$ cat src/rtl/apb_master_arbiter.sv
// apb_master_arbiter
// Round-robin arbiter that shares one APB master port among NUM_REQ internal
// requesters. Sequences the IDLE/SETUP/ACCESS phases, aborts a transfer whose
// slave keeps pready low for too long, and returns read data and error status
// to the requester that owned the bus. Every output is driven from a register.
module apb_master_arbiter #(
    parameter int NUM_REQ    = 2,
    parameter int ADDR_WIDTH = 32,
    parameter int DATA_WIDTH = 32,
    parameter int STRB_WIDTH = 4,
    parameter int TIMEOUT    = 16
) (
    input  logic                          clk,
    input  logic                          rst_n,
    input  logic [NUM_REQ-1:0]            req,
    input  logic [NUM_REQ*ADDR_WIDTH-1:0] req_addr,
    input  logic [NUM_REQ-1:0]            req_write,
    input  logic [NUM_REQ*DATA_WIDTH-1:0] req_wdata,
    input  logic [NUM_REQ*STRB_WIDTH-1:0] req_strobe,
    output logic [NUM_REQ-1:0]            gnt,
    output logic [NUM_REQ-1:0]            done,
    output logic [DATA_WIDTH-1:0]         resp_rdata,
    output logic                          resp_err,
    output logic [ADDR_WIDTH-1:0]         addr,
    output logic                          sel,
    output logic                          enable,
    output logic                          write,
    output logic [DATA_WIDTH-1:0]         wdata,
    output logic [STRB_WIDTH-1:0]         strobe,
    input  logic                          ready,
    input  logic                          slverr,
    input  logic [DATA_WIDTH-1:0]         rdata
);

    localparam int PTR_W = (NUM_REQ > 1) ? $clog2(NUM_REQ) : 1;
    localparam int CNT_W = (TIMEOUT > 0) ? $clog2(TIMEOUT + 1) : 1;
    localparam logic [PTR_W-1:0] PTR_MAX  = PTR_W'(NUM_REQ - 1);
    localparam logic [CNT_W-1:0] CNT_LAST = CNT_W'((TIMEOUT > 0) ? (TIMEOUT - 1) : 0);

    typedef enum logic [1:0] {
        ST_IDLE   = 2'd0,
        ST_SETUP  = 2'd1,
        ST_ACCESS = 2'd2
    } state_t;

    state_t                 state_r, state_s;
    logic [PTR_W-1:0]       ptr_r, ptr_s;
    logic [PTR_W-1:0]       winner_r, winner_s;
    logic [CNT_W-1:0]       cnt_r, cnt_s;
    logic [NUM_REQ-1:0]     gnt_r, gnt_s;
    logic [NUM_REQ-1:0]     done_r, done_s;
    logic [DATA_WIDTH-1:0]  resp_rdata_r, resp_rdata_s;
    logic                   resp_err_r, resp_err_s;
    logic [ADDR_WIDTH-1:0]  addr_r, addr_s;
    logic                   sel_r, sel_s;
    logic                   enable_r, enable_s;
    logic                   write_r, write_s;
    logic [DATA_WIDTH-1:0]  wdata_r, wdata_s;
    logic [STRB_WIDTH-1:0]  strobe_r, strobe_s;

    logic [NUM_REQ-1:0]     eligible_s;
    logic [PTR_W-1:0]       pick_s;
    logic [PTR_W-1:0]       ptr_next_s;
    logic                   timeout_hit_s;

    // First eligible requester found by walking upward from ptr with wrap-around.
    function automatic logic [PTR_W-1:0] rr_pick(input logic [NUM_REQ-1:0] elig,
                                                 input logic [PTR_W-1:0]   ptr);
        logic [PTR_W-1:0] pick;
        logic [PTR_W-1:0] idx;
        logic             found;
        pick  = ptr;
        idx   = ptr;
        found = 1'b0;
        for (int i = 0; i < NUM_REQ; i++) begin
            if (!found && elig[idx]) begin
                pick  = idx;
                found = 1'b1;
            end else begin
                found = found;
            end
            if (idx == PTR_MAX) begin
                idx = '0;
            end else begin
                idx = idx + PTR_W'(1);
            end
        end
        return pick;
    endfunction

    // Next-state and next-output computation for the bus sequencer.
    always_comb begin
        state_s      = state_r;
        ptr_s        = ptr_r;
        winner_s     = winner_r;
        cnt_s        = cnt_r;
        gnt_s        = gnt_r;
        done_s       = '0;
        resp_rdata_s = '0;
        resp_err_s   = 1'b0;
        addr_s       = addr_r;
        sel_s        = sel_r;
        enable_s     = enable_r;
        write_s      = write_r;
        wdata_s      = wdata_r;
        strobe_s     = strobe_r;

        // A requester still seeing its done pulse cannot win again this cycle.
        eligible_s    = req & ~done_r;
        pick_s        = rr_pick(eligible_s, ptr_r);
        ptr_next_s    = (winner_r == PTR_MAX) ? '0 : (winner_r + PTR_W'(1));
        timeout_hit_s = (TIMEOUT > 0) && (cnt_r == CNT_LAST);

        case (state_r)
            ST_IDLE: begin
                if (|eligible_s) begin
                    winner_s         = pick_s;
                    gnt_s            = '0;
                    gnt_s[pick_s]    = 1'b1;
                    addr_s           = req_addr[int'(pick_s)*ADDR_WIDTH +: ADDR_WIDTH];
                    write_s          = req_write[pick_s];
                    wdata_s          = req_wdata[int'(pick_s)*DATA_WIDTH +: DATA_WIDTH];
                    strobe_s         = req_strobe[int'(pick_s)*STRB_WIDTH +: STRB_WIDTH];
                    sel_s            = 1'b1;
                    enable_s         = 1'b0;
                    cnt_s            = '0;
                    state_s          = ST_SETUP;
                end else begin
                    gnt_s    = '0;
                    sel_s    = 1'b0;
                    enable_s = 1'b0;
                end
            end
            ST_SETUP: begin
                enable_s = 1'b1;
                state_s  = ST_ACCESS;
            end
            ST_ACCESS: begin
                if (ready || timeout_hit_s) begin
                    state_s  = ST_IDLE;
                    sel_s    = 1'b0;
                    enable_s = 1'b0;
                    gnt_s    = '0;
                    done_s   = gnt_r;
                    ptr_s    = ptr_next_s;
                    if (ready) begin
                        resp_err_s   = slverr;
                        resp_rdata_s = (!write_r && !slverr) ? rdata : '0;
                    end else begin
                        resp_err_s   = 1'b1;
                        resp_rdata_s = '0;
                    end
                end else begin
                    // Wait-state counter saturates rather than wrapping.
                    cnt_s = (cnt_r == '1) ? cnt_r : (cnt_r + CNT_W'(1));
                end
            end
            default: begin
                state_s  = ST_IDLE;
                sel_s    = 1'b0;
                enable_s = 1'b0;
                gnt_s    = '0;
            end
        endcase
    end

    // State and output registers; asynchronous reset returns everything to idle.
    always_ff @(posedge clk or negedge rst_n) begin
        if (!rst_n) begin
            state_r      <= ST_IDLE;
            ptr_r        <= '0;
            winner_r     <= '0;
            cnt_r        <= '0;
            gnt_r        <= '0;
            done_r       <= '0;
            resp_rdata_r <= '0;
            resp_err_r   <= 1'b0;
            addr_r       <= '0;
            sel_r        <= 1'b0;
            enable_r     <= 1'b0;
            write_r      <= 1'b0;
            wdata_r      <= '0;
            strobe_r     <= '0;
        end else begin
            state_r      <= state_s;
            ptr_r        <= ptr_s;
            winner_r     <= winner_s;
            cnt_r        <= cnt_s;
            gnt_r        <= gnt_s;
            done_r       <= done_s;
            resp_rdata_r <= resp_rdata_s;
            resp_err_r   <= resp_err_s;
            addr_r       <= addr_s;
            sel_r        <= sel_s;
            enable_r     <= enable_s;
            write_r      <= write_s;
            wdata_r      <= wdata_s;
            strobe_r     <= strobe_s;
        end
    end

    assign gnt        = gnt_r;
    assign done       = done_r;
    assign resp_rdata = resp_rdata_r;
    assign resp_err   = resp_err_r;
    assign addr       = addr_r;
    assign sel        = sel_r;
    assign enable     = enable_r;
    assign write      = write_r;
    assign wdata      = wdata_r;
    assign strobe     = strobe_r;

endmodule

$ cat config.mk
export PLATFORM = asap7
export DESIGN_NAME = apb_master_arbiter
export DESIGN_NICKNAME = d
export VERILOG_FILES = /design/src/rtl/apb_master_arbiter.sv
export SDC_FILE = /design/constraint.sdc
export NUM_CORES = 1
export LEC_CHECK = 0
export BUFFER_PORTS_ARGS = -buffer_cell BUFx4_ASAP7_75t_R
export CORE_UTILIZATION = 50
export CORNER = WC
export CTS_CLUSTER_SIZE = 14
export DETAILED_ROUTE_END_ITERATION = 10
export PLACE_DENSITY = 0.9
export RECOVER_POWER = 100
export SLEW_MARGIN = 20
export SYNTH_ARGS = -nofsm -noshare
export SYNTH_HDL_FRONTEND = slang
export SYNTH_SLANG_ARGS = --single-unit
export TNS_END_PERCENT = 1
$ cat constraint.sdc
# times in ps, capacitances in fF
create_clock -name clk -period 614 [get_ports clk]
set_clock_uncertainty 5 [all_clocks]
set_input_delay 30.7 -clock clk [delete_from_list [all_inputs] [get_ports clk]]
set_output_delay 30.7 -clock clk [all_outputs]
set_load 1 [all_outputs]
==> impl_metrics.tcl, run 1 <==
set metrics [dict create \
    status "finished, violations left" \
    violations "slew limit" \
    antennaDiodeCount 0 \
    r2r_cells 5 \
    crit_path_max_fanout 32 \
    powerDensity_nw_per_um2 6994 \
    synth.avg_cell_area_sq_um 0.1791 \
    seq_area_sq_um 44.35 \
    port_buffers 283 \
    hold_viol 0 \
    num-nets-final 1361 \
    arrival_ps 650 \
    whs_path_depth 4 \
    cts_buffers 17 \
    r2r_start "state_r[1]" \
    numClockSinks 117 \
    first_pass_iters 4 \
    finalPower_uw 972.6 \
    fillCellCount 177 \
    critPathKind "reg2reg" \
    overflow 0 \
    rows 44 \
    rrSetupSlack_ps 51 \
    wirelength_mm 3.847 \
    synth_cells 409 \
    clk_latency_ps 125 \
    multi_input_area_sq_um 19.57 \
    holdPathEnd "done[0]" \
    synthTopCellsByArea "DFFASRHQNx1 (61%), AO222x2 (16%), INVx1 (7.0%), AND2x2 (3.8%), BUFx12f (2.9%)" \
    cts_setup_buffers 0 \
    worstMarginPinSlew_ps 480.7 \
    finalCritPeriodShare_pct 91.63 \
    fin_crit_ps 562.6 \
    dieArea_sq_um 198.9 \
    wl_per_cell_microns 2.994 \
    start_util_pct 51.21 \
    synth_top_area_share_pct 60.54 \
    yosys_warnings 1 \
    viasPerCell 7.267 \
    gp_congestion 0.6208 \
    max-slew-margin-rel_pct -50.21 \
    grt_max_degree 69 \
    synth_top_area_cell "DFFASRHQNx1" \
    die_w_microns 14.10 \
    grt_usage_pct 16.04 \
    p_leak_nw 1653 \
    vias 9338 \
    grt_first_pass_wirelength_mm 3.846 \
    ant_nets 0 \
    hpwl_mm 1.591 \
    grt_pass1_vias 6977 \
    timing.rr.end "resp_rdata[11]" \
    holdBufCountCts 184 \
    clock_path_buffers 2 \
    min_path_type "in2reg" \
    die_y_microns 14.10 \
    peakVddDrop_mv 2.782 \
    io_pins 284 \
    maxCapViolCount 0 \
    placeableCoreArea_sq_um 143.1 \
    drc 0 \
    max_freq_mhz 1777 \
    hold_start "ready" \
    synth.distinct_cells 32 \
    worstSetupEndpointType "register" \
    maxSlewViolCount 151 \
    crit_required_ps 702 \
    cts-root-buf "BUFx4" \
    setup_tns_ps 0 \
    area_growth_pct 89.81 \
    synth-main-ff-cell "DFFASRHQNx1" \
    async_flop_share_pct 100.0 \
    final_layout_size_suffix_gt1_share_pct 67.84 \
    h-tree-depth 4 \
    synth_area_sq_um 73.26 \
    worstSetupStartpointType "register" \
    yosys_register_bits 117 \
    rsz0062_at_grt "false" \
    first_iter_violations 405 \
    clkTransAtPathRegs_ps 23 \
    setup_viol 0 \
    cts_tree "done" \
    yosysSeqAreaShare_pct 60.54 \
]
[synthesized netlist by cell type, types with 3 or more instances]
cell         count
INVx1          118
DFFASRHQNx1    117
AO222x2         69
AND2x2          32
BUFx3           11
BUFx12f          8
BUFx2            7
AND3x1           5
OAI21x1          5
AO21x1           4
NAND2x1          4
OA21x2           3
[cell type report]
| type | count | area share [%] |
|---|---|---|
| multi-input cells | 144 | 14.07 |
| inverters | 119 | 3.743 |
| flip-flops and latches | 117 | 31.89 |
| tie cells | 117 | 3.680 |
| clock buffers | 25 | 3.324 |
| well taps | 88 | 1.845 |
| clock inverters | 6 | 0.3460 |
| repair buffers | 669 | 41.10 |
[layout by cell type, fill, tap and decap left out]
master	count
AND3x2	1
OA211x2	1
OAI21x1	5
NAND2x1	5
BUFx4	284
BUFx10	18
OR4x1	1
BUFx3	1
BUFx2	385
OR3x1	2
BUFx6f	1
AND2x2	32
NAND2x2	1
INVx3	3
NOR3x1	2
AND2x4	1
AO222x2	69
OR2x2	1
AND3x1	5
AO21x1	4
AND4x1	3
BUFx5	1
INVx1	119
XNOR2x2	1
OA21x2	3
AO21x2	1
BUFx8	4
TIEHIx1	117
OAI22x1	2
AO32x1	1
NOR2x1	2
DFFASRHQNx1	117
AO31x2	1
INVx4	3
[where the power goes]
group,internal (mW),switching (mW),total [mW]
Combinational,0.284,0.209,0.495
Sequential,0.242,0.0320,0.274
Clock,0.123,0.0805,0.204
Total,0.649,0.322,0.973
[worst max-delay path: stages, from the launching register on]
cell and delay [ps]:
DFFASRHQNx1 113, INVx1 52, AND2x4 49, AND4x1 194
AND2x2 78, BUFx2 34
[worst max path at each step]
stage                          start        endpoint  slack (ps)  cells after the start
after floorplan           state_r[1]  resp_rdata[10]         250                      5
after global placement    state_r[0]       wdata[19]         149                      4
after detailed placement  state_r[0]       wdata[13]         141                      4
after CTS                 state_r[0]       wdata[27]         110                      5
after global routing      state_r[1]  resp_rdata[17]          48                      5
final                     state_r[1]  resp_rdata[11]          51                      5
[per-stage QoR]
stage / utilization [%] / instances / cell area [sq um] / worst slack, ps / hold slack [ps]
floorplan: - / 525 / 78.34 / 250.4 / -2.548
global placement: 74.43 / 873 / 106.5 / 148.9 / 71.27
detailed placement: 74.43 / 873 / 106.5 / 141.0 / 71.31
CTS: 87.44 / 1088 / 125.1 / 109.7 / -45.19
global route: 97.21 / 1285 / 139.1 / 47.77 / -0.2904
finish: 97.21 / 1285 / 139.1 / 51.41 / 6.871
[per-layer routing]
layer	routed length [microns]	vias up	GRT usage, %	share of wire [%]
M1	-	2842	-	-
M2	822	4574	27.65	21
M3	1944	1571	36.14	51
M4	697	345	6.758	18
M5	382	4	7.624	9.9
M6	0	2	0	0
M7	0	-	0	0
[state kept, by name, indices dropped and copies added (netlist names), 2 cells and up]
signal	count
gnt	2
addr	32
cnt_r	5
done	2
state_r	2
strobe	4
wdata	32
resp_rdata	32
[logic make-up (layout without fill, tap and decap cells)]
family	count (synthesis)	after routing	share of synthesized area, %
AO/OA/AOI/OAI	87	87	19.34
AND/OR/NAND/NOR	56	56	7.423
XOR/XNOR	1	1	0.2189
buffers and inverters	147	819	12.42
flip-flops	117	117	60.54
other	1	117	0.05970
Power figures use the tool's default switching activity.
==> inputs of run 2 (changes only) <==
--- a/config.mk
+++ b/config.mk
@@ -6,11 +6,11 @@
 export NUM_CORES = 1
 export LEC_CHECK = 0
 export BUFFER_PORTS_ARGS = -buffer_cell BUFx4_ASAP7_75t_R
-export CORE_UTILIZATION = 50
+export CORE_UTILIZATION = 48
 export CORNER = WC
 export CTS_CLUSTER_SIZE = 14
 export DETAILED_ROUTE_END_ITERATION = 10
-export PLACE_DENSITY = 0.9
+export PLACE_DENSITY = 0.87
 export RECOVER_POWER = 100
 export SLEW_MARGIN = 20
 export SYNTH_ARGS = -nofsm -noshare
==> constraint.sdc (replaced) <==
# times in ps, capacitances in fF
create_clock -name clk -period 590 [get_ports clk]
set_clock_uncertainty 5 [all_clocks]
set_input_delay 29.5 -clock clk [delete_from_list [all_inputs] [get_ports clk]]
set_output_delay 29.5 -clock clk [all_outputs]
set_load 1 [all_outputs]
==> impl_metrics.tcl, run 2 (synthesis results as in run 1) <==
set metrics [dict create \
    status "finished, violations left" \
    violations "slew limit" \
    min_path_type "in2reg" \
    io_pins 284 \
    powerDensity_nw_per_um2 7268 \
    critPathKind "reg2reg" \
    drc 0 \
    critPathTopFamily "compound AO/OA/AOI/OAI gates" \
    clk_latency_ps 123 \
    p_sw_share_pct 31.72 \
    vias 8896 \
    final_common_cell "BUFx2" \
    dpl_cell_area_sq_um 106.7 \
    arrival_ps 627 \
    final_layout_size_suffix_gt1_share_pct 68.25 \
    placeableCoreArea_sq_um 149.6 \
    worstSetupStartpointType "register" \
    cts-root-buf "BUFx4" \
    ant_nets 0 \
    grt_first_pass_wirelength_mm 3.765 \
    overflow 0 \
    port_buffers 283 \
    first_iter_violations 261 \
    max-slew-margin-rel_pct -70.35 \
    pwr-share-clk_pct 22.3 \
    area_growth_pct 91.19 \
    fillCellCount 349 \
    crit_path_max_incr_delay_ps 128 \
    dp.cells 877 \
    clkTransAtPathRegs_ps 21 \
    grt_pass1_vias 6989 \
    crit_required_ps 675 \
    crit_path_max_fanout 28 \
    crit_chain "AND4x1 > OA21x2 > BUFx2 > AO222x2 > BUFx2" \
    switchingPower_uw 322.9 \
    seq_area_sq_um 44.35 \
    h-tree-depth 4 \
    viasPerCell 6.880 \
    numClockSinks 117 \
    crit_buf_inv 2 \
    stdcell_count 1293 \
    rsz0062_at_grt "false" \
    maxCapViolCount 0 \
    wl_per_cell_microns 2.711 \
    multi_input_area_sq_um 19.71 \
    cts_buffers 17 \
    start_util_pct 48.98 \
    setup_tns_ps 0 \
    rows 45 \
    max_freq_mhz 1847 \
    design_area_sq_um 140.1 \
    die_w_microns 14.35 \
    peakVddDrop_mv 3.066 \
    pre_cts_slack_ps 151.7 \
    hpwl_mm 1.540 \
    worstMarginPinSlew_ps 545.1 \
    worstSetupEndpointType "register" \
    first_pass_iters 4 \
    p_leak_nw 1668 \
    utilization_pct 93.64 \
    clock_path_buffers 2 \
    fin_crit_ps 541.3 \
    cpMostUsedCell "BUFx2" \
    internal-power_uw 693.4 \
    gp_congestion 0.5860 \
    setup_viol 0 \
    grt_max_degree 78 \
    hold_viol 0 \
    num-nets-final 1366 \
    wirelength_mm 3.505 \
    cts_tree "done" \
    layout_common_cells "BUFx2 (391), BUFx4 (284), INVx1 (119), DFFASRHQNx1 (117), TIEHIx1 (117)" \
    pwr-share-comb_pct 49.9 \
    pwr-share-seq_pct 27.8 \
    slowest_stage "DFFASRHQNx1" \
    finalCritPeriodShare_pct 91.74 \
    grt_usage_pct 14.82 \
    antennaDiodeCount 0 \
    dieArea_sq_um 206.0 \
    maxSlewViolCount 78 \
    fin_ws_ps 48.71 \
    die_y_microns 14.35 \
]
[run 2: worst register-to-register path, delay by kind of cell (launching register included)]
family / cells / stage delay, ps
buffers and inverters: 2 / 147
AND/OR/NAND/NOR: 1 / 65
AO/OA/AOI/OAI: 2 / 163
flip-flops: 1 / 128
[run 2: power by group through the flow]
stage / clock (mW) / combinational [mW] / sequential [mW]
floorplan: 0 / 0.253 / 0.276
global placement: 0 / 0.365 / 0.278
detailed placement: 0 / 0.371 / 0.280
CTS: 0.219 / 0.416 / 0.277
global route: 0.231 / 0.519 / 0.285
finish: 0.227 / 0.508 / 0.283
[run 2: stage by stage]
stage                     hold slack (ps)  power [mW]
after floorplan                    -3.748      0.5285
after global placement              71.48      0.6429
after detailed placement            71.71      0.6512
after CTS                          -46.55      0.9115
after global routing                3.871       1.035
final                               8.513       1.018
[run 2: final cells by class]
| cell class | count | share of cell area, % |
|---|---|---|
| Clock buffer | 28 | 3.789 |
| Clock inverter | 4 | 0.2290 |
| Inverter | 119 | 3.716 |
| Multi-Input combinational cell | 144 | 14.07 |
| Sequential cell | 117 | 31.66 |
| Tap cell | 90 | 1.874 |
| Tie cell | 117 | 3.654 |
| Timing Repair Buffer | 674 | 41.00 |
[run 2: worst paths after layout]
check	cells after the start	slack, ps	to	startpoint
max in group asynchronous	5	319	winner_r	rst_n
hold / removal	4	9	addr[15]	req_addr[47]
setup / recovery	5	49	addr[19]	state_r[0]
setup reg to reg	5	49	addr[19]	state_r[0]
min in group asynchronous	5	71	addr[16]	rst_n
hold reg to reg	1	80	sel	sel
[run 2: what timing repair did]
item	4_1_cts	5_1_grt
hold buffers	184	200
endpoints found under the hold margin	187	77
setup buffers	0	0
[run 2: per-layer routing]
layer / GRT usage (%) / wire length [microns] / up-vias
M4: 6.604 / 543 / 284
M5: 9.738 / 276 / 6
M7: 0 / 14 / -
M6: 0 / 9 / 4
M3: 31.07 / 1837 / 1261
M1: - / - / 2852
M2: 25.57 / 824 / 4489
==> inputs of run 3 (changes only) <==
--- a/config.mk
+++ b/config.mk
@@ -5,7 +5,8 @@
 export SDC_FILE = /design/constraint.sdc
 export NUM_CORES = 1
 export LEC_CHECK = 0
-export BUFFER_PORTS_ARGS = -buffer_cell BUFx4_ASAP7_75t_R
+export ABC_AREA = 0
+export BUFFER_PORTS_ARGS = -buffer_cell BUFx2_ASAP7_75t_R
 export CORE_UTILIZATION = 48
 export CORNER = WC
 export CTS_CLUSTER_SIZE = 14
==> impl_metrics.tcl, run 3 (synthesis results as in run 1) <==
set metrics [dict create \
    hold_viol 24 \
    timing.rr.end "wdata[19]" \
    placeableCoreArea_sq_um 149.6 \
    grt_pass1_vias 6731 \
    r2r_cells 5 \
    powerDensity_nw_per_um2 7095 \
    seq_area_sq_um 44.35 \
    cts_tree "done" \
    switchingPower_uw 314.7 \
    r2r_start "state_r[0]" \
    first_iter_violations 208 \
    vias 8657 \
    setup_viol 0 \
    maxSlewViolCount 75 \
    worstSetupEndpointType "register" \
    dr_wl_m4_microns 534 \
    hold_ws_ps -27.49 \
    clkTransAtPathRegs_ps 22 \
    first_pass_iters 4 \
    numClockSinks 117 \
    viasPerCell 6.608 \
    setup_tns_ps 0 \
    dieArea_sq_um 206.0 \
    final_common_cell "BUFx2" \
    die_w_microns 14.35 \
    num-nets-final 1384 \
    overflow 0 \
    grt_usage_pct 13.56 \
    maxCapViolCount 0 \
    drc 0 \
    layout_common_cells "BUFx2 (690), INVx1 (119), DFFASRHQNx1 (117), TIEHIx1 (117), AO222x2 (69)" \
    whs_path_depth 3 \
    h-tree-depth 4 \
    rows 45 \
    io_pins 284 \
    rsz0062_at_grt "false" \
    pwr-share-seq_pct 29.9 \
    crit_required_ps 675 \
    worstSetupStartpointType "register" \
    design_area_sq_um 132.6 \
    ant_nets 0 \
    crit_path_max_fanout 36 \
    fin_crit_ps 524.1 \
    holdPathEnd "wdata[26]" \
    multi_input_area_sq_um 19.65 \
    wl_m3_mm 1.677 \
    clk_latency_ps 123 \
    p_leak_nw 1420 \
    max_freq_mhz 1908 \
    rrSetupSlack_ps 66 \
    wl_per_cell_microns 2.501 \
    wirelength_mm 3.276 \
    fin_ws_ps 65.88 \
    peakVddDrop_mv 2.827 \
    routed.top_layer "M5" \
    wl_m2_microns 747 \
    pwr-share-clk_pct 21.6 \
    dpl_cell_area_sq_um 98.50 \
    violations "hold timing, slew limit" \
    clock_path_buffers 2 \
    max-slew-margin-rel_pct -58.47 \
    grt_first_pass_wirelength_mm 3.466 \
    gp_congestion 0.6003 \
    finalPower_uw 940.5 \
    p_sw_share_pct 33.46 \
    die_y_microns 14.35 \
    fillCellCount 463 \
    grt_max_degree 76 \
    final_layout_size_suffix_gt1_share_pct 68.61 \
    start_util_pct 48.98 \
    pre_cts_slack_ps 147.3 \
    finalCritPeriodShare_pct 88.83 \
    port_buffers 283 \
    pwr-share-comb_pct 48.5 \
    cts_buffers 17 \
    cts_setup_buffers 0 \
    critPathKind "reg2reg" \
    cts-root-buf "BUFx4" \
    internal-power_uw 624.4 \
    status "finished, violations left" \
    hold_start "req_wdata[58]" \
    min_path_type "in2reg" \
    area_growth_pct 80.94 \
    antennaDiodeCount 0 \
    arrival_ps 609 \
    hpwl_mm 1.436 \
    worstMarginPinSlew_ps 507.1 \
]
run 3: metal layers:
| layer | vias up | track usage [%] |
|---|---|---|
| M4 | 270 | 5.082 |
| M1 | 2887 | - |
| M3 | 1210 | 28.33 |
| M6 | 0 | 0 |
| M5 | 0 | 8.727 |
| M7 | - | 0 |
| M2 | 4290 | 24.57 |
run 3: worst max-delay path, stage by stage (launching register included):
cell and delay [ps]:
DFFASRHQNx1 121, NAND2x1 59, AO21x2 71, BUFx2 119, AO222x2 74, BUFx2 29
run 3: area by class of cell:
cell class                 instances  share of cell area [%]
clock inverter                     7                  0.4180
inverter                         119                   3.927
clock buffer                      24                   3.311
timing repair buffer             692                   38.22
multi-input combinational        144                   14.83
tap                               90                   1.980
tie                              117                   3.861
sequential                       117                   33.46
run 3: power groups by stage:
stage	clock, mW	combinational, mW	sequential, mW
2_1_floorplan	0	0.253	0.276
3_3_place_gp	0	0.319	0.278
3_5_place_dp	0	0.324	0.279
4_1_cts	0.196	0.368	0.276
5_1_grt	0.208	0.468	0.283
6_report	0.203	0.456	0.281
run 3: how the worst max path moves through the flow:
| stage | startpoint | end | slack, ps | cells past startpoint |
|---|---|---|---|---|
| after detailed placement | state_r[0] | wdata[5] | 147 | 4 |
| after floorplan | state_r[1] | resp_rdata[10] | 226 | 5 |
| after global placement | state_r[0] | wdata[3] | 151 | 4 |
| after CTS | state_r[0] | wdata[1] | 118 | 5 |
| final | state_r[0] | wdata[19] | 66 | 5 |
| after global routing | state_r[0] | wdata[19] | 58 | 5 |
run 3: timing repair:
action	in CTS	in global routing
gates resized for setup	0	0
hold buffers	183	220
hold endpoints to repair	182	150
run 3: through the flow:
stage | hold WS [ps] | utilization (%) | std cells
3_3_place_gp | 59.03 | 65.85 | 876
6_report | -27.49 | 88.62 | 1310
3_5_place_dp | 59.33 | 65.85 | 876
2_1_floorplan | -3.748 | - | 525
4_1_cts | -59.24 | 78.07 | 1090
5_1_grt | -33.60 | 88.62 | 1310
